==> src/rtl/waveform_meas_if.sv <==
// Result handshake between the period/duty measurement stage and its consumer.
// The master holds the result steady while res_valid is high; the slave acks it with res_ack.
interface waveform_meas_if #(
    parameter int CNT_W = 8
);
    logic             res_valid;
    logic             res_ack;
    logic [CNT_W-1:0] high_len;
    logic [CNT_W-1:0] low_len;
    logic             sat;

    modport master (
        output res_valid,
        output high_len,
        output low_len,
        output sat,
        input  res_ack
    );

    modport slave (
        input  res_valid,
        input  high_len,
        input  low_len,
        input  sat,
        output res_ack
    );
endinterface

==> src/rtl/waveform_meas.sv <==
// Measures high/low run lengths of sig_in and publishes one {high_len, low_len} result per complete period.
// Latency: the result is registered on the edge that samples the rising level ending the period.
// Backpressure: a held, unacked result is kept; newer results are dropped and the sticky overrun flag is set.
module waveform_meas #(
    parameter int CNT_W = 8
) (
    input  logic              clk,
    input  logic              reset,
    input  logic              enable,
    input  logic              sig_in,
    waveform_meas_if.master   res,
    output logic [CNT_W-1:0]  pulse_cnt,
    output logic              overrun
);

    localparam logic [CNT_W-1:0] CNT_MAX = '1;
    localparam logic [CNT_W-1:0] CNT_ONE = {{(CNT_W-1){1'b0}}, 1'b1};

    typedef enum logic [1:0] {
        IDLE,
        SYNC,
        HIGH,
        LOW
    } state_t;

    state_t           state;
    state_t           state_nxt;
    logic [CNT_W-1:0] hi_cnt;
    logic [CNT_W-1:0] hi_nxt;
    logic [CNT_W-1:0] lo_cnt;
    logic [CNT_W-1:0] lo_nxt;
    logic             publish;
    logic             load;

    logic             res_vld_q;
    logic [CNT_W-1:0] high_q;
    logic [CNT_W-1:0] low_q;
    logic             sat_q;

    always_ff @(posedge clk or negedge reset) begin
        if (!reset) begin
            state  <= IDLE;
            hi_cnt <= '0;
            lo_cnt <= '0;
        end else begin
            state  <= state_nxt;
            hi_cnt <= hi_nxt;
            lo_cnt <= lo_nxt;
        end
    end

    // IDLE waits for a low level so a pulse already in progress at reset release is never measured.
    always_comb begin
        state_nxt = state;
        hi_nxt    = hi_cnt;
        lo_nxt    = lo_cnt;
        publish   = 1'b0;
        if (enable) begin
            case (state)
                IDLE: begin
                    if (!sig_in) state_nxt = SYNC;
                end
                SYNC: begin
                    if (sig_in) begin
                        state_nxt = HIGH;
                        hi_nxt    = CNT_ONE;
                    end
                end
                HIGH: begin
                    if (sig_in) begin
                        if (hi_cnt != CNT_MAX) hi_nxt = hi_cnt + CNT_ONE;
                    end else begin
                        state_nxt = LOW;
                        lo_nxt    = CNT_ONE;
                    end
                end
                LOW: begin
                    if (!sig_in) begin
                        if (lo_cnt != CNT_MAX) lo_nxt = lo_cnt + CNT_ONE;
                    end else begin
                        publish   = 1'b1;
                        state_nxt = HIGH;
                        hi_nxt    = CNT_ONE;
                    end
                end
                default: state_nxt = IDLE;
            endcase
        end
    end

    // An ack in the same cycle frees the slot, so a back-to-back publish is loaded rather than dropped.
    assign load = publish && (!res_vld_q || res.res_ack);

    always_ff @(posedge clk or negedge reset) begin
        if (!reset) begin
            res_vld_q <= 1'b0;
            high_q    <= '0;
            low_q     <= '0;
            sat_q     <= 1'b0;
            pulse_cnt <= '0;
            overrun   <= 1'b0;
        end else begin
            if (load) begin
                res_vld_q <= 1'b1;
                high_q    <= hi_cnt;
                low_q     <= lo_cnt;
                sat_q     <= (hi_cnt == CNT_MAX) || (lo_cnt == CNT_MAX);
            end else if (res.res_ack) begin
                res_vld_q <= 1'b0;
            end
            if (publish) pulse_cnt <= pulse_cnt + CNT_ONE;
            if (publish && !load) overrun <= 1'b1;
        end
    end

    assign res.res_valid = res_vld_q;
    assign res.high_len  = high_q;
    assign res.low_len   = low_q;
    assign res.sat       = sat_q;

endmodule

==> src/flat_wrapper.sv <==
// flat-port wrapper written by rule: the top's interface ports become plain ports
module waveform_meas_flat 
#(
    parameter int CNT_W = 8
)
  (clk, reset, enable, sig_in, pulse_cnt, overrun, res_res_valid, res_high_len, res_low_len, res_sat, res_res_ack);
  waveform_meas_if #(.CNT_W(CNT_W)) res_i ();
  input  logic clk;
  input  logic reset;
  input  logic enable;
  input  logic sig_in;
  output logic [CNT_W-1:0] pulse_cnt;
  output logic overrun;
  output wire logic [$bits(res_i.res_valid)-1:0] res_res_valid;
  output wire logic [$bits(res_i.high_len)-1:0] res_high_len;
  output wire logic [$bits(res_i.low_len)-1:0] res_low_len;
  output wire logic [$bits(res_i.sat)-1:0] res_sat;
  input wire logic [$bits(res_i.res_ack)-1:0] res_res_ack;
  assign res_res_valid = res_i.res_valid;
  assign res_high_len = res_i.high_len;
  assign res_low_len = res_i.low_len;
  assign res_sat = res_i.sat;
  assign res_i.res_ack = res_res_ack;
  waveform_meas #(.CNT_W(CNT_W)) u_core (.clk(clk), .reset(reset), .enable(enable), .sig_in(sig_in), .res(res_i), .pulse_cnt(pulse_cnt), .overrun(overrun));
endmodule
==> config.mk <==
export PLATFORM = ihp-sg13g2
export DESIGN_NAME = waveform_meas_flat
export DESIGN_NICKNAME = d
export VERILOG_FILES = /design/src/rtl/waveform_meas_if.sv /design/src/rtl/waveform_meas.sv /design/src/flat_wrapper.sv
export SDC_FILE = /design/constraint.sdc
export NUM_CORES = 1
export LEC_CHECK = 0
export BUFFER_PORTS_ARGS = -buffer_cell sg13g2_buf_4
export CAP_MARGIN = 10
export CORE_MARGIN = 24
export CORE_UTILIZATION = 50
export DETAILED_ROUTE_END_ITERATION = 6
export PLACE_DENSITY = 0.73
export SLEW_MARGIN = 20
export SYNTH_ARGS = -nofsm -noshare
export SYNTH_HDL_FRONTEND = slang
export SYNTH_SLANG_ARGS = --single-unit
==> constraint.sdc <==
create_clock -name clk -period 1.2 [get_ports clk]
set_input_delay 0.06 -clock clk [delete_from_list [all_inputs] [get_ports clk]]
set_output_delay 0.06 -clock clk [all_outputs]
set_load 0.01 [all_outputs]
==> ihp-sg13g2_excerpts/config.mk <==
# From ihp-sg13g2/config.mk (excerpt)
# A value set with ?= is a default, which the design's own settings replace.
export DONT_USE_CELLS += \
sg13g2_lgcp_1 \
sg13g2_sighold \
sg13g2_slgcp_1 \
sg13g2_dfrbp_2
export MIN_ROUTING_LAYER    ?= Metal2
export MAX_ROUTING_LAYER    ?= Metal5
==> ihp-sg13g2_excerpts/tech.lef <==
# From ihp-sg13g2/lef/sg13g2_tech.lef (excerpt)
LAYER Metal1
  TYPE ROUTING ;
  DIRECTION HORIZONTAL ;
  PITCH 0.42 ;
  WIDTH 0.16 ;
END Metal1
LAYER Metal2
  TYPE ROUTING ;
  DIRECTION VERTICAL ;
  PITCH 0.48 ;
  WIDTH 0.20 ;
END Metal2
LAYER Metal3
  TYPE ROUTING ;
  DIRECTION HORIZONTAL ;
  PITCH 0.42 ;
  WIDTH 0.20 ;
END Metal3
LAYER Metal4
  TYPE ROUTING ;
  DIRECTION VERTICAL ;
  PITCH 0.48 ;
  WIDTH 0.20 ;
END Metal4
LAYER Metal5
  TYPE ROUTING ;
  DIRECTION HORIZONTAL ;
  PITCH 0.42 ;
  WIDTH 0.20 ;
END Metal5
# From ihp-sg13g2/lef/sg13g2_stdcell.lef (excerpt)
SITE CoreSite
  CLASS CORE ;
  SIZE 0.48 BY 3.78 ;
END CoreSite
==> ihp-sg13g2_excerpts/setRC.tcl <==
# From ihp-sg13g2/setRC.tcl (excerpt)
# kohm/um and pF/um, for estimates until the routed wires are extracted.
set_layer_rc -layer Metal2 -resistance 2.53519E-03 -capacitance 1.69121E-04
set_layer_rc -layer Metal3 -resistance 1.54329E-03 -capacitance 1.82832E-04
set_layer_rc -layer Metal4 -resistance 6.31424E-04 -capacitance 1.66454E-04
set_layer_rc -layer Metal5 -resistance 6.84051E-04 -capacitance 8.57431E-05
set_wire_rc -signal -resistance 2.07259E-03 -capacitance 1.73072E-04
set_wire_rc -clock -resistance 2.48603E-03 -capacitance 1.44812E-04
==> ihp-sg13g2_excerpts/cells.lib <==
/* Excerpt of the cell library that the flow read, with its values unchanged. It holds, for a
   selection of cell families, the type with the most instances after synthesis. Some cells of the
   worst setup path after synthesis are included. Some of that path's arcs have their delay table,
   in full. Everything else is left out. */
/* ihp-sg13g2/lib/sg13g2_stdcell_typ_1p20V_25C.lib */
library (sg13g2_stdcell_typ_1p20V_25C) {
  delay_model : table_lookup;
  capacitive_load_unit (1,pf);
  leakage_power_unit : "1pW";
  time_unit : "1ns";
  voltage_unit : "1V";
  nom_temperature : 25;
  nom_voltage : 1.2;
  operating_conditions (sg13g2_stdcell_typ_1p20V_25C) {
    process : 1;
    temperature : 25;
    voltage : 1.2;
  }
  lu_table_template (TIMING_DELAY_7x7ds1) {
    variable_1 : input_net_transition;
    variable_2 : total_output_net_capacitance;
  }
  cell (sg13g2_and4_1) {
    area : 14.5152;
    pin (X) {
      direction : "output";
      function : "(A*B*C*D)";
      timing () {
        related_pin : "B";
        timing_sense : positive_unate;
        timing_type : combinational;
        cell_rise (TIMING_DELAY_7x7ds1) {
          index_1 ("0.0186, 0.0966, 0.174, 0.3294, 0.6408, 1.263, 2.5074");
          index_2 ("0.001, 0.0234, 0.039, 0.0648, 0.108, 0.18, 0.3");
          values ( \
            "0.127583, 0.210797, 0.255763, 0.328406, 0.44857, 0.647727, 0.979931", \
            "0.157046, 0.240545, 0.285983, 0.35858, 0.478557, 0.678141, 1.0117", \
            "0.18056, 0.26552, 0.311143, 0.383898, 0.504006, 0.703886, 1.036", \
            "0.217087, 0.304998, 0.350972, 0.42413, 0.544678, 0.744496, 1.07682", \
            "0.270831, 0.3647, 0.411112, 0.48413, 0.604255, 0.804193, 1.13718", \
            "0.345623, 0.453648, 0.501508, 0.574126, 0.69408, 0.894551, 1.22651", \
            "0.453219, 0.583462, 0.636456, 0.712449, 0.833553, 1.03429, 1.36555" \
          );
        }
      }
    }
    pin (A) {
      direction : "input";
      capacitance : 0.00236977;
    }
    pin (B) {
      direction : "input";
      capacitance : 0.00249579;
    }
    pin (C) {
      direction : "input";
      capacitance : 0.00249119;
    }
    pin (D) {
      direction : "input";
      capacitance : 0.00249915;
    }
  }
  cell (sg13g2_buf_2) {
    area : 9.072;
    pin (X) {
      direction : "output";
      function : "A";
      timing () {
        related_pin : "A";
        timing_sense : positive_unate;
        timing_type : combinational;
        cell_rise (TIMING_DELAY_7x7ds1) {
          index_1 ("0.0186, 0.0966, 0.174, 0.3294, 0.6408, 1.263, 2.5074");
          index_2 ("0.001, 0.0468, 0.078, 0.1296, 0.216, 0.36, 0.6");
          values ( \
            "0.0560683, 0.126202, 0.169967, 0.241918, 0.362315, 0.562233, 0.895548", \
            "0.0935084, 0.164723, 0.20844, 0.280341, 0.400506, 0.601202, 0.934418", \
            "0.117733, 0.190429, 0.234213, 0.306203, 0.42641, 0.626761, 0.960431", \
            "0.152792, 0.229717, 0.272788, 0.344359, 0.46425, 0.664215, 0.997503", \
            "0.200937, 0.287749, 0.330368, 0.401223, 0.520785, 0.719891, 1.05289", \
            "0.26609, 0.368462, 0.411913, 0.48229, 0.601108, 0.800279, 1.13212", \
            "0.354724, 0.48041, 0.528316, 0.600564, 0.719995, 0.917843, 1.24889" \
          );
        }
      }
    }
    pin (A) {
      direction : "input";
      capacitance : 0.00261926;
    }
  }
  cell (sg13g2_dfrbpq_1) {
    area : 48.9888;
    cell_leakage_power : 510.516;
    pin (Q) {
      direction : "output";
      function : "IQ";
    }
    pin (CLK) {
      direction : "input";
      capacitance : 0.00276968;
    }
    pin (D) {
      direction : "input";
      capacitance : 0.00141962;
    }
    pin (RESET_B) {
      direction : "input";
      capacitance : 0.00508666;
    }
    ff (IQ,IQN) {
      clear : "RESET_B'";
      clocked_on : "CLK";
      next_state : "D";
    }
  }
  cell (sg13g2_inv_1) {
    area : 5.4432;
    cell_leakage_power : 63.0032;
    pin (Y) {
      direction : "output";
      function : "!(A)";
    }
    pin (A) {
      direction : "input";
      capacitance : 0.00286745;
    }
  }
  cell (sg13g2_mux2_1) {
    area : 18.144;
    cell_leakage_power : 246.339;
    pin (X) {
      direction : "output";
      function : "(!S*A0)+(S*A1)";
    }
    pin (A0) {
      direction : "input";
      capacitance : 0.00278055;
    }
    pin (A1) {
      direction : "input";
      capacitance : 0.00288461;
    }
    pin (S) {
      direction : "input";
      capacitance : 0.00505031;
    }
  }
  cell (sg13g2_nand2b_2) {
    area : 14.5152;
    pin (Y) {
      direction : "output";
      function : "!(!A_N*B)";
      timing () {
        related_pin : "B";
        timing_sense : negative_unate;
        timing_type : combinational;
        cell_fall (TIMING_DELAY_7x7ds1) {
          index_1 ("0.0186, 0.0966, 0.174, 0.3294, 0.6408, 1.263, 2.5074");
          index_2 ("0.001, 0.0468, 0.078, 0.1296, 0.216, 0.36, 0.6");
          values ( \
            "0.0274965, 0.129096, 0.195818, 0.305778, 0.489816, 0.795967, 1.30659", \
            "0.0485484, 0.170376, 0.237851, 0.348011, 0.532262, 0.838785, 1.34963", \
            "0.0602434, 0.206255, 0.277839, 0.389677, 0.573805, 0.880281, 1.39175", \
            "0.0761152, 0.262702, 0.346226, 0.467526, 0.655995, 0.963397, 1.47363", \
            "0.099079, 0.347005, 0.453088, 0.598841, 0.810331, 1.13004, 1.64208", \
            "0.131598, 0.468002, 0.607383, 0.796731, 1.05601, 1.42521, 1.97253", \
            "0.178514, 0.631787, 0.824381, 1.07649, 1.41881, 1.88333, 2.53376" \
          );
        }
      }
    }
    pin (A_N) {
      direction : "input";
      capacitance : 0.00219968;
    }
    pin (B) {
      direction : "input";
      capacitance : 0.00561566;
    }
  }
}
# The excerpt's cells in the synthesized netlist
synth_cells_by_type:
  columns: ["cell_type", "n", "area_um2"]
  rows:
  - ["dfrbpq_1", 45, 2204.5]
  - ["mux2_1", 19, 344.7]
  - ["inv_1", 14, 76.2]
  - ["and4_1", 8, 116.1]
  - ["buf_2", 3, 27.2]
  - ["nand2b_2", 1, 14.5]
  - ["other types (25)", 101, 1061.3]
  - ["total", 191, 3844.6]

# Cell delays on the worst setup path before layout
# Ideal clock, no wire load.
synth_path_start:
  path_type: "reg-to-reg"
  launch_clock_arrival_ns: 0.0000
synth_arcs:
  columns: ["cell_type", "pins", "edge_in_out", "input_transition_ns", "fanout", "load_pF", "arc_delay_ns", "out_arrival_ns"]
  rows:
  - ["dfrbpq_1", "CLK->Q", "rise->rise", 0.0000, 8, 0.0218, 0.2077, 0.2077]
  - ["and4_1", "B->X", "rise->rise", 0.0968, 1, 0.0027, 0.1633, 0.3710]
  - ["buf_2", "A->X", "rise->rise", 0.0383, 6, 0.0202, 0.0950, 0.4660]
  - ["nand2b_2", "B->Y", "rise->fall", 0.0529, 1, 0.0036, 0.0429, 0.5089]
  - ["buf_4", "A->X", "fall->fall", 0.0304, 8, 0.0434, 0.0976, 0.6065]
  - ["buf_8", "A->X", "fall->fall", 0.0475, 10, 0.0483, 0.0936, 0.7001]
  - ["mux2_1", "S->X", "fall->rise", 0.0343, 1, 0.0014, 0.1235, 0.8236]
synth_path_end:
  t_arrival_ns: 0.8236
  required_time_ns: 1.0818
  path_slack_ns: 0.2582

==> reports/metrics.csv <==
stage,metric,value,unit
synthesis,synth_nets,196,
detailed_routing,drtIter0Drc,91,
hold_path,hold_path_class,in -> async,
layout,final_cell_mix,"dfrbpq_1, buf_4, mux2_1, inv_1, buf_1",
layout,final_util,61.3,%
power_and_ir_drop,p_total,0.00375,W
setup_path,crit_type,reg -> reg,
sta,timing.hold.ws,34.1,ps
setup_path,critPathCaptureType,register,
flow_run,drv_cap,0,
detailed_routing,wire_per_inst,27.6,µm
grt,grt_pass1_vias,1658,
power_and_ir_drop,vdd_drop_max,7.09,mV
detailed_routing,drc,0,
clocking,cts_setup_buffers,0,
sta,fin_crit_sh,89.3,%
placement,place.gp.congestion,0.468,
clocking,path_clk_slew,40,ps
clocking,cts_buffer_depth,2,
sta,slew_violations,0,
detailed_routing,wirelength,6660,µm
clocking,cts_hold_buf,0,
floorplanning,start_util,52.9,%
clocking,cts_tree,done,
layout,multiInputGateArea,0.00145,mm²
sta,final-hold-violation-count,0,
layout,final_common_cell,dfrbpq_1,
layout,final_nets,245,
synthesis,ys_types,31,
placement,dp_cells,229,
setup_path,crit_path_start_kind,register,
sta,rsz0062_at_grt,false,
clocking,clock-sinks,45,
floorplanning,die_x,136,µm
clocking,ctsResizeCount,0,
grt,antenna_found_initial,0,
grt,grt_overflow,0,
placement,port_buffers,31,
floorplanning,die-area,0.0184,mm²
floorplanning,coreArea,0.00726,mm²
layout,drive_above_1_share,19.1,%
layout,area_growth,15.8,%
synthesis,synthesis.instances,191,
detailed_routing,dr.pass1.iters,4,
floorplanning,pin_count,32,
floorplanning,die_h,136,µm
sta,tns,0,ps
setup_path,path_max_fanout,8,
sta,max_slew_margin,89.4,%
sta,fin_skew,3.73,ps
sta,clock.fmax,933,MHz
grt,grt_pass1_wl,10800,µm
detailed_routing,dr_total_vias,1582,
synthesis,synth-seq-area-share,57.3,%
setup_path,arrival,1180,ps
clocking,clock_latency,220,ps
layout,fillers,351,
layout,register_area,0.00220,mm²
status,status,completed,
grt,grt_use_total,5.33,%
sta,drv_fanout,0,
setup_path,crit_required,1310,ps
power_and_ir_drop,p_leak,205,nW
layout,instances_no_fill,241,
sta,finalCriticalPeriod,1070,ps
sta,setup_viol_count_final,0,
clocking,root_buffer,buf_4,
synthesis,syn_area,0.00384,mm²
clocking,cts_made_buffers,9,
floorplanning,tap_cells,0,
placement,place_hpwl,5200,µm
synthesis,syn_area_per_cell,20.1,µm²
power_and_ir_drop,powerDensity,842,mW/mm²
detailed_routing,drtAntennaViolNets,0,
synthesis,yosys_warnings,1,
floorplanning,rows,22,
synthesis,ys_ff_latch,45,
layout,antenna_cells,0,
sta,tightest_slew,265,ps
detailed_routing,vias_per_cell,6.56,
clocking,cts_htree_levels,3,
grt,grt_max_degree,9,
cell usage after synthesis (all sizes together):
cell	number	area [µm²]
a21oi	11	99.8
nor2b	3	27.2
and4	8	116
mux2	19	345
xor2	2	29.0
a21o	1	12.7
a22oi	3	32.5
and3	3	38.1
nand2b	3	32.7
buf	10	118
nand4	6	65.3
or2	2	20.0
nor2	5	36.3
o21ai	4	36.3
dfrbpq	45	2200
nor4	6	76.2
and2	9	81.6
inv	14	76.2
xnor2	6	87.1
nand3	7	63.5
nand3b	2	25.4
nand2	9	65.3
nor3	6	54.4
or4	1	14.5
a221oi	6	87.1
power breakdown:
part	total, W	internal (W)	switching [W]
Combinational	0.000599	0.000351	0.000248
Sequential	0.00255	0.00238	0.000176
Clock	0.000598	0.000283	0.000315
Total	0.00375	0.00301	0.000739
logic make-up after synthesis:
group | after synthesis | synth area share, %
AO/OA/AOI/OAI | 25 | 6.98
XOR/XNOR | 8 | 3.02
buffers and inverters | 24 | 5.05
flip-flops | 45 | 57.3
multiplexers | 19 | 8.97
AND/OR/NAND/NOR | 70 | 18.6
through the flow:
stage	worst slack [ps]	instance area [µm²]
floorplan	258	3840
global placement	181	4310
detailed placement	137	4310
CTS	114	4450
global route	31.7	4450
finish	128	4450
routing by layer:
| metal | up-vias | global-route usage, % | routed length, µm | share of wire, % |
|---|---|---|---|---|
| Metal5 | - | 0 | 0 | 0 |
| Metal3 | 35 | 8.05 | 2900 | 44 |
| Metal1 | 821 | - | - | - |
| Metal2 | 726 | 13.9 | 3590 | 54 |
| Metal4 | 0 | 0 | 166 | 2.5 |
critical path: stages (launching register included):
cell and delay (ps):
dfrbpq_1 250, and4_1 270, nand2b_2 80, buf_1 180
mux2_1 170
registers in the layout (all words and copies together) (netlist names):
name and cells:
u_core.state 2, u_core.res.res_valid 1, u_core.hi_cnt 8, u_core.overrun 1, u_core.pulse_cnt 8, u_core.res.sat 1
u_core.res.low_len 8, u_core.lo_cnt 8, u_core.res.high_len 8
layout make-up:
cell class,instances,share of cell area [%]
clock buffer,9,2.93
clock inverter,3,0.367
inverter,14,1.71
multi-input combinational,122,32.5
sequential,45,49.5
timing repair buffer,48,13.0
path summary, 6_finish.rpt:
path,start,to,cells past startpoint,slack [ps]
setup / recovery,u_core.state[1],u_core.res.high_len[2],4,130
hold / removal,reset,u_core.res.high_len[7],1,30
setup reg to reg,u_core.state[1],u_core.res.high_len[2],4,130
hold reg to reg,u_core.pulse_cnt[7],u_core.pulse_cnt[7],1,280
max in group asynchronous,reset,u_core.res.high_len[2],3,710
min in group clk,enable,u_core.state[0],3,40
Power figures use the tool's default switching activity.
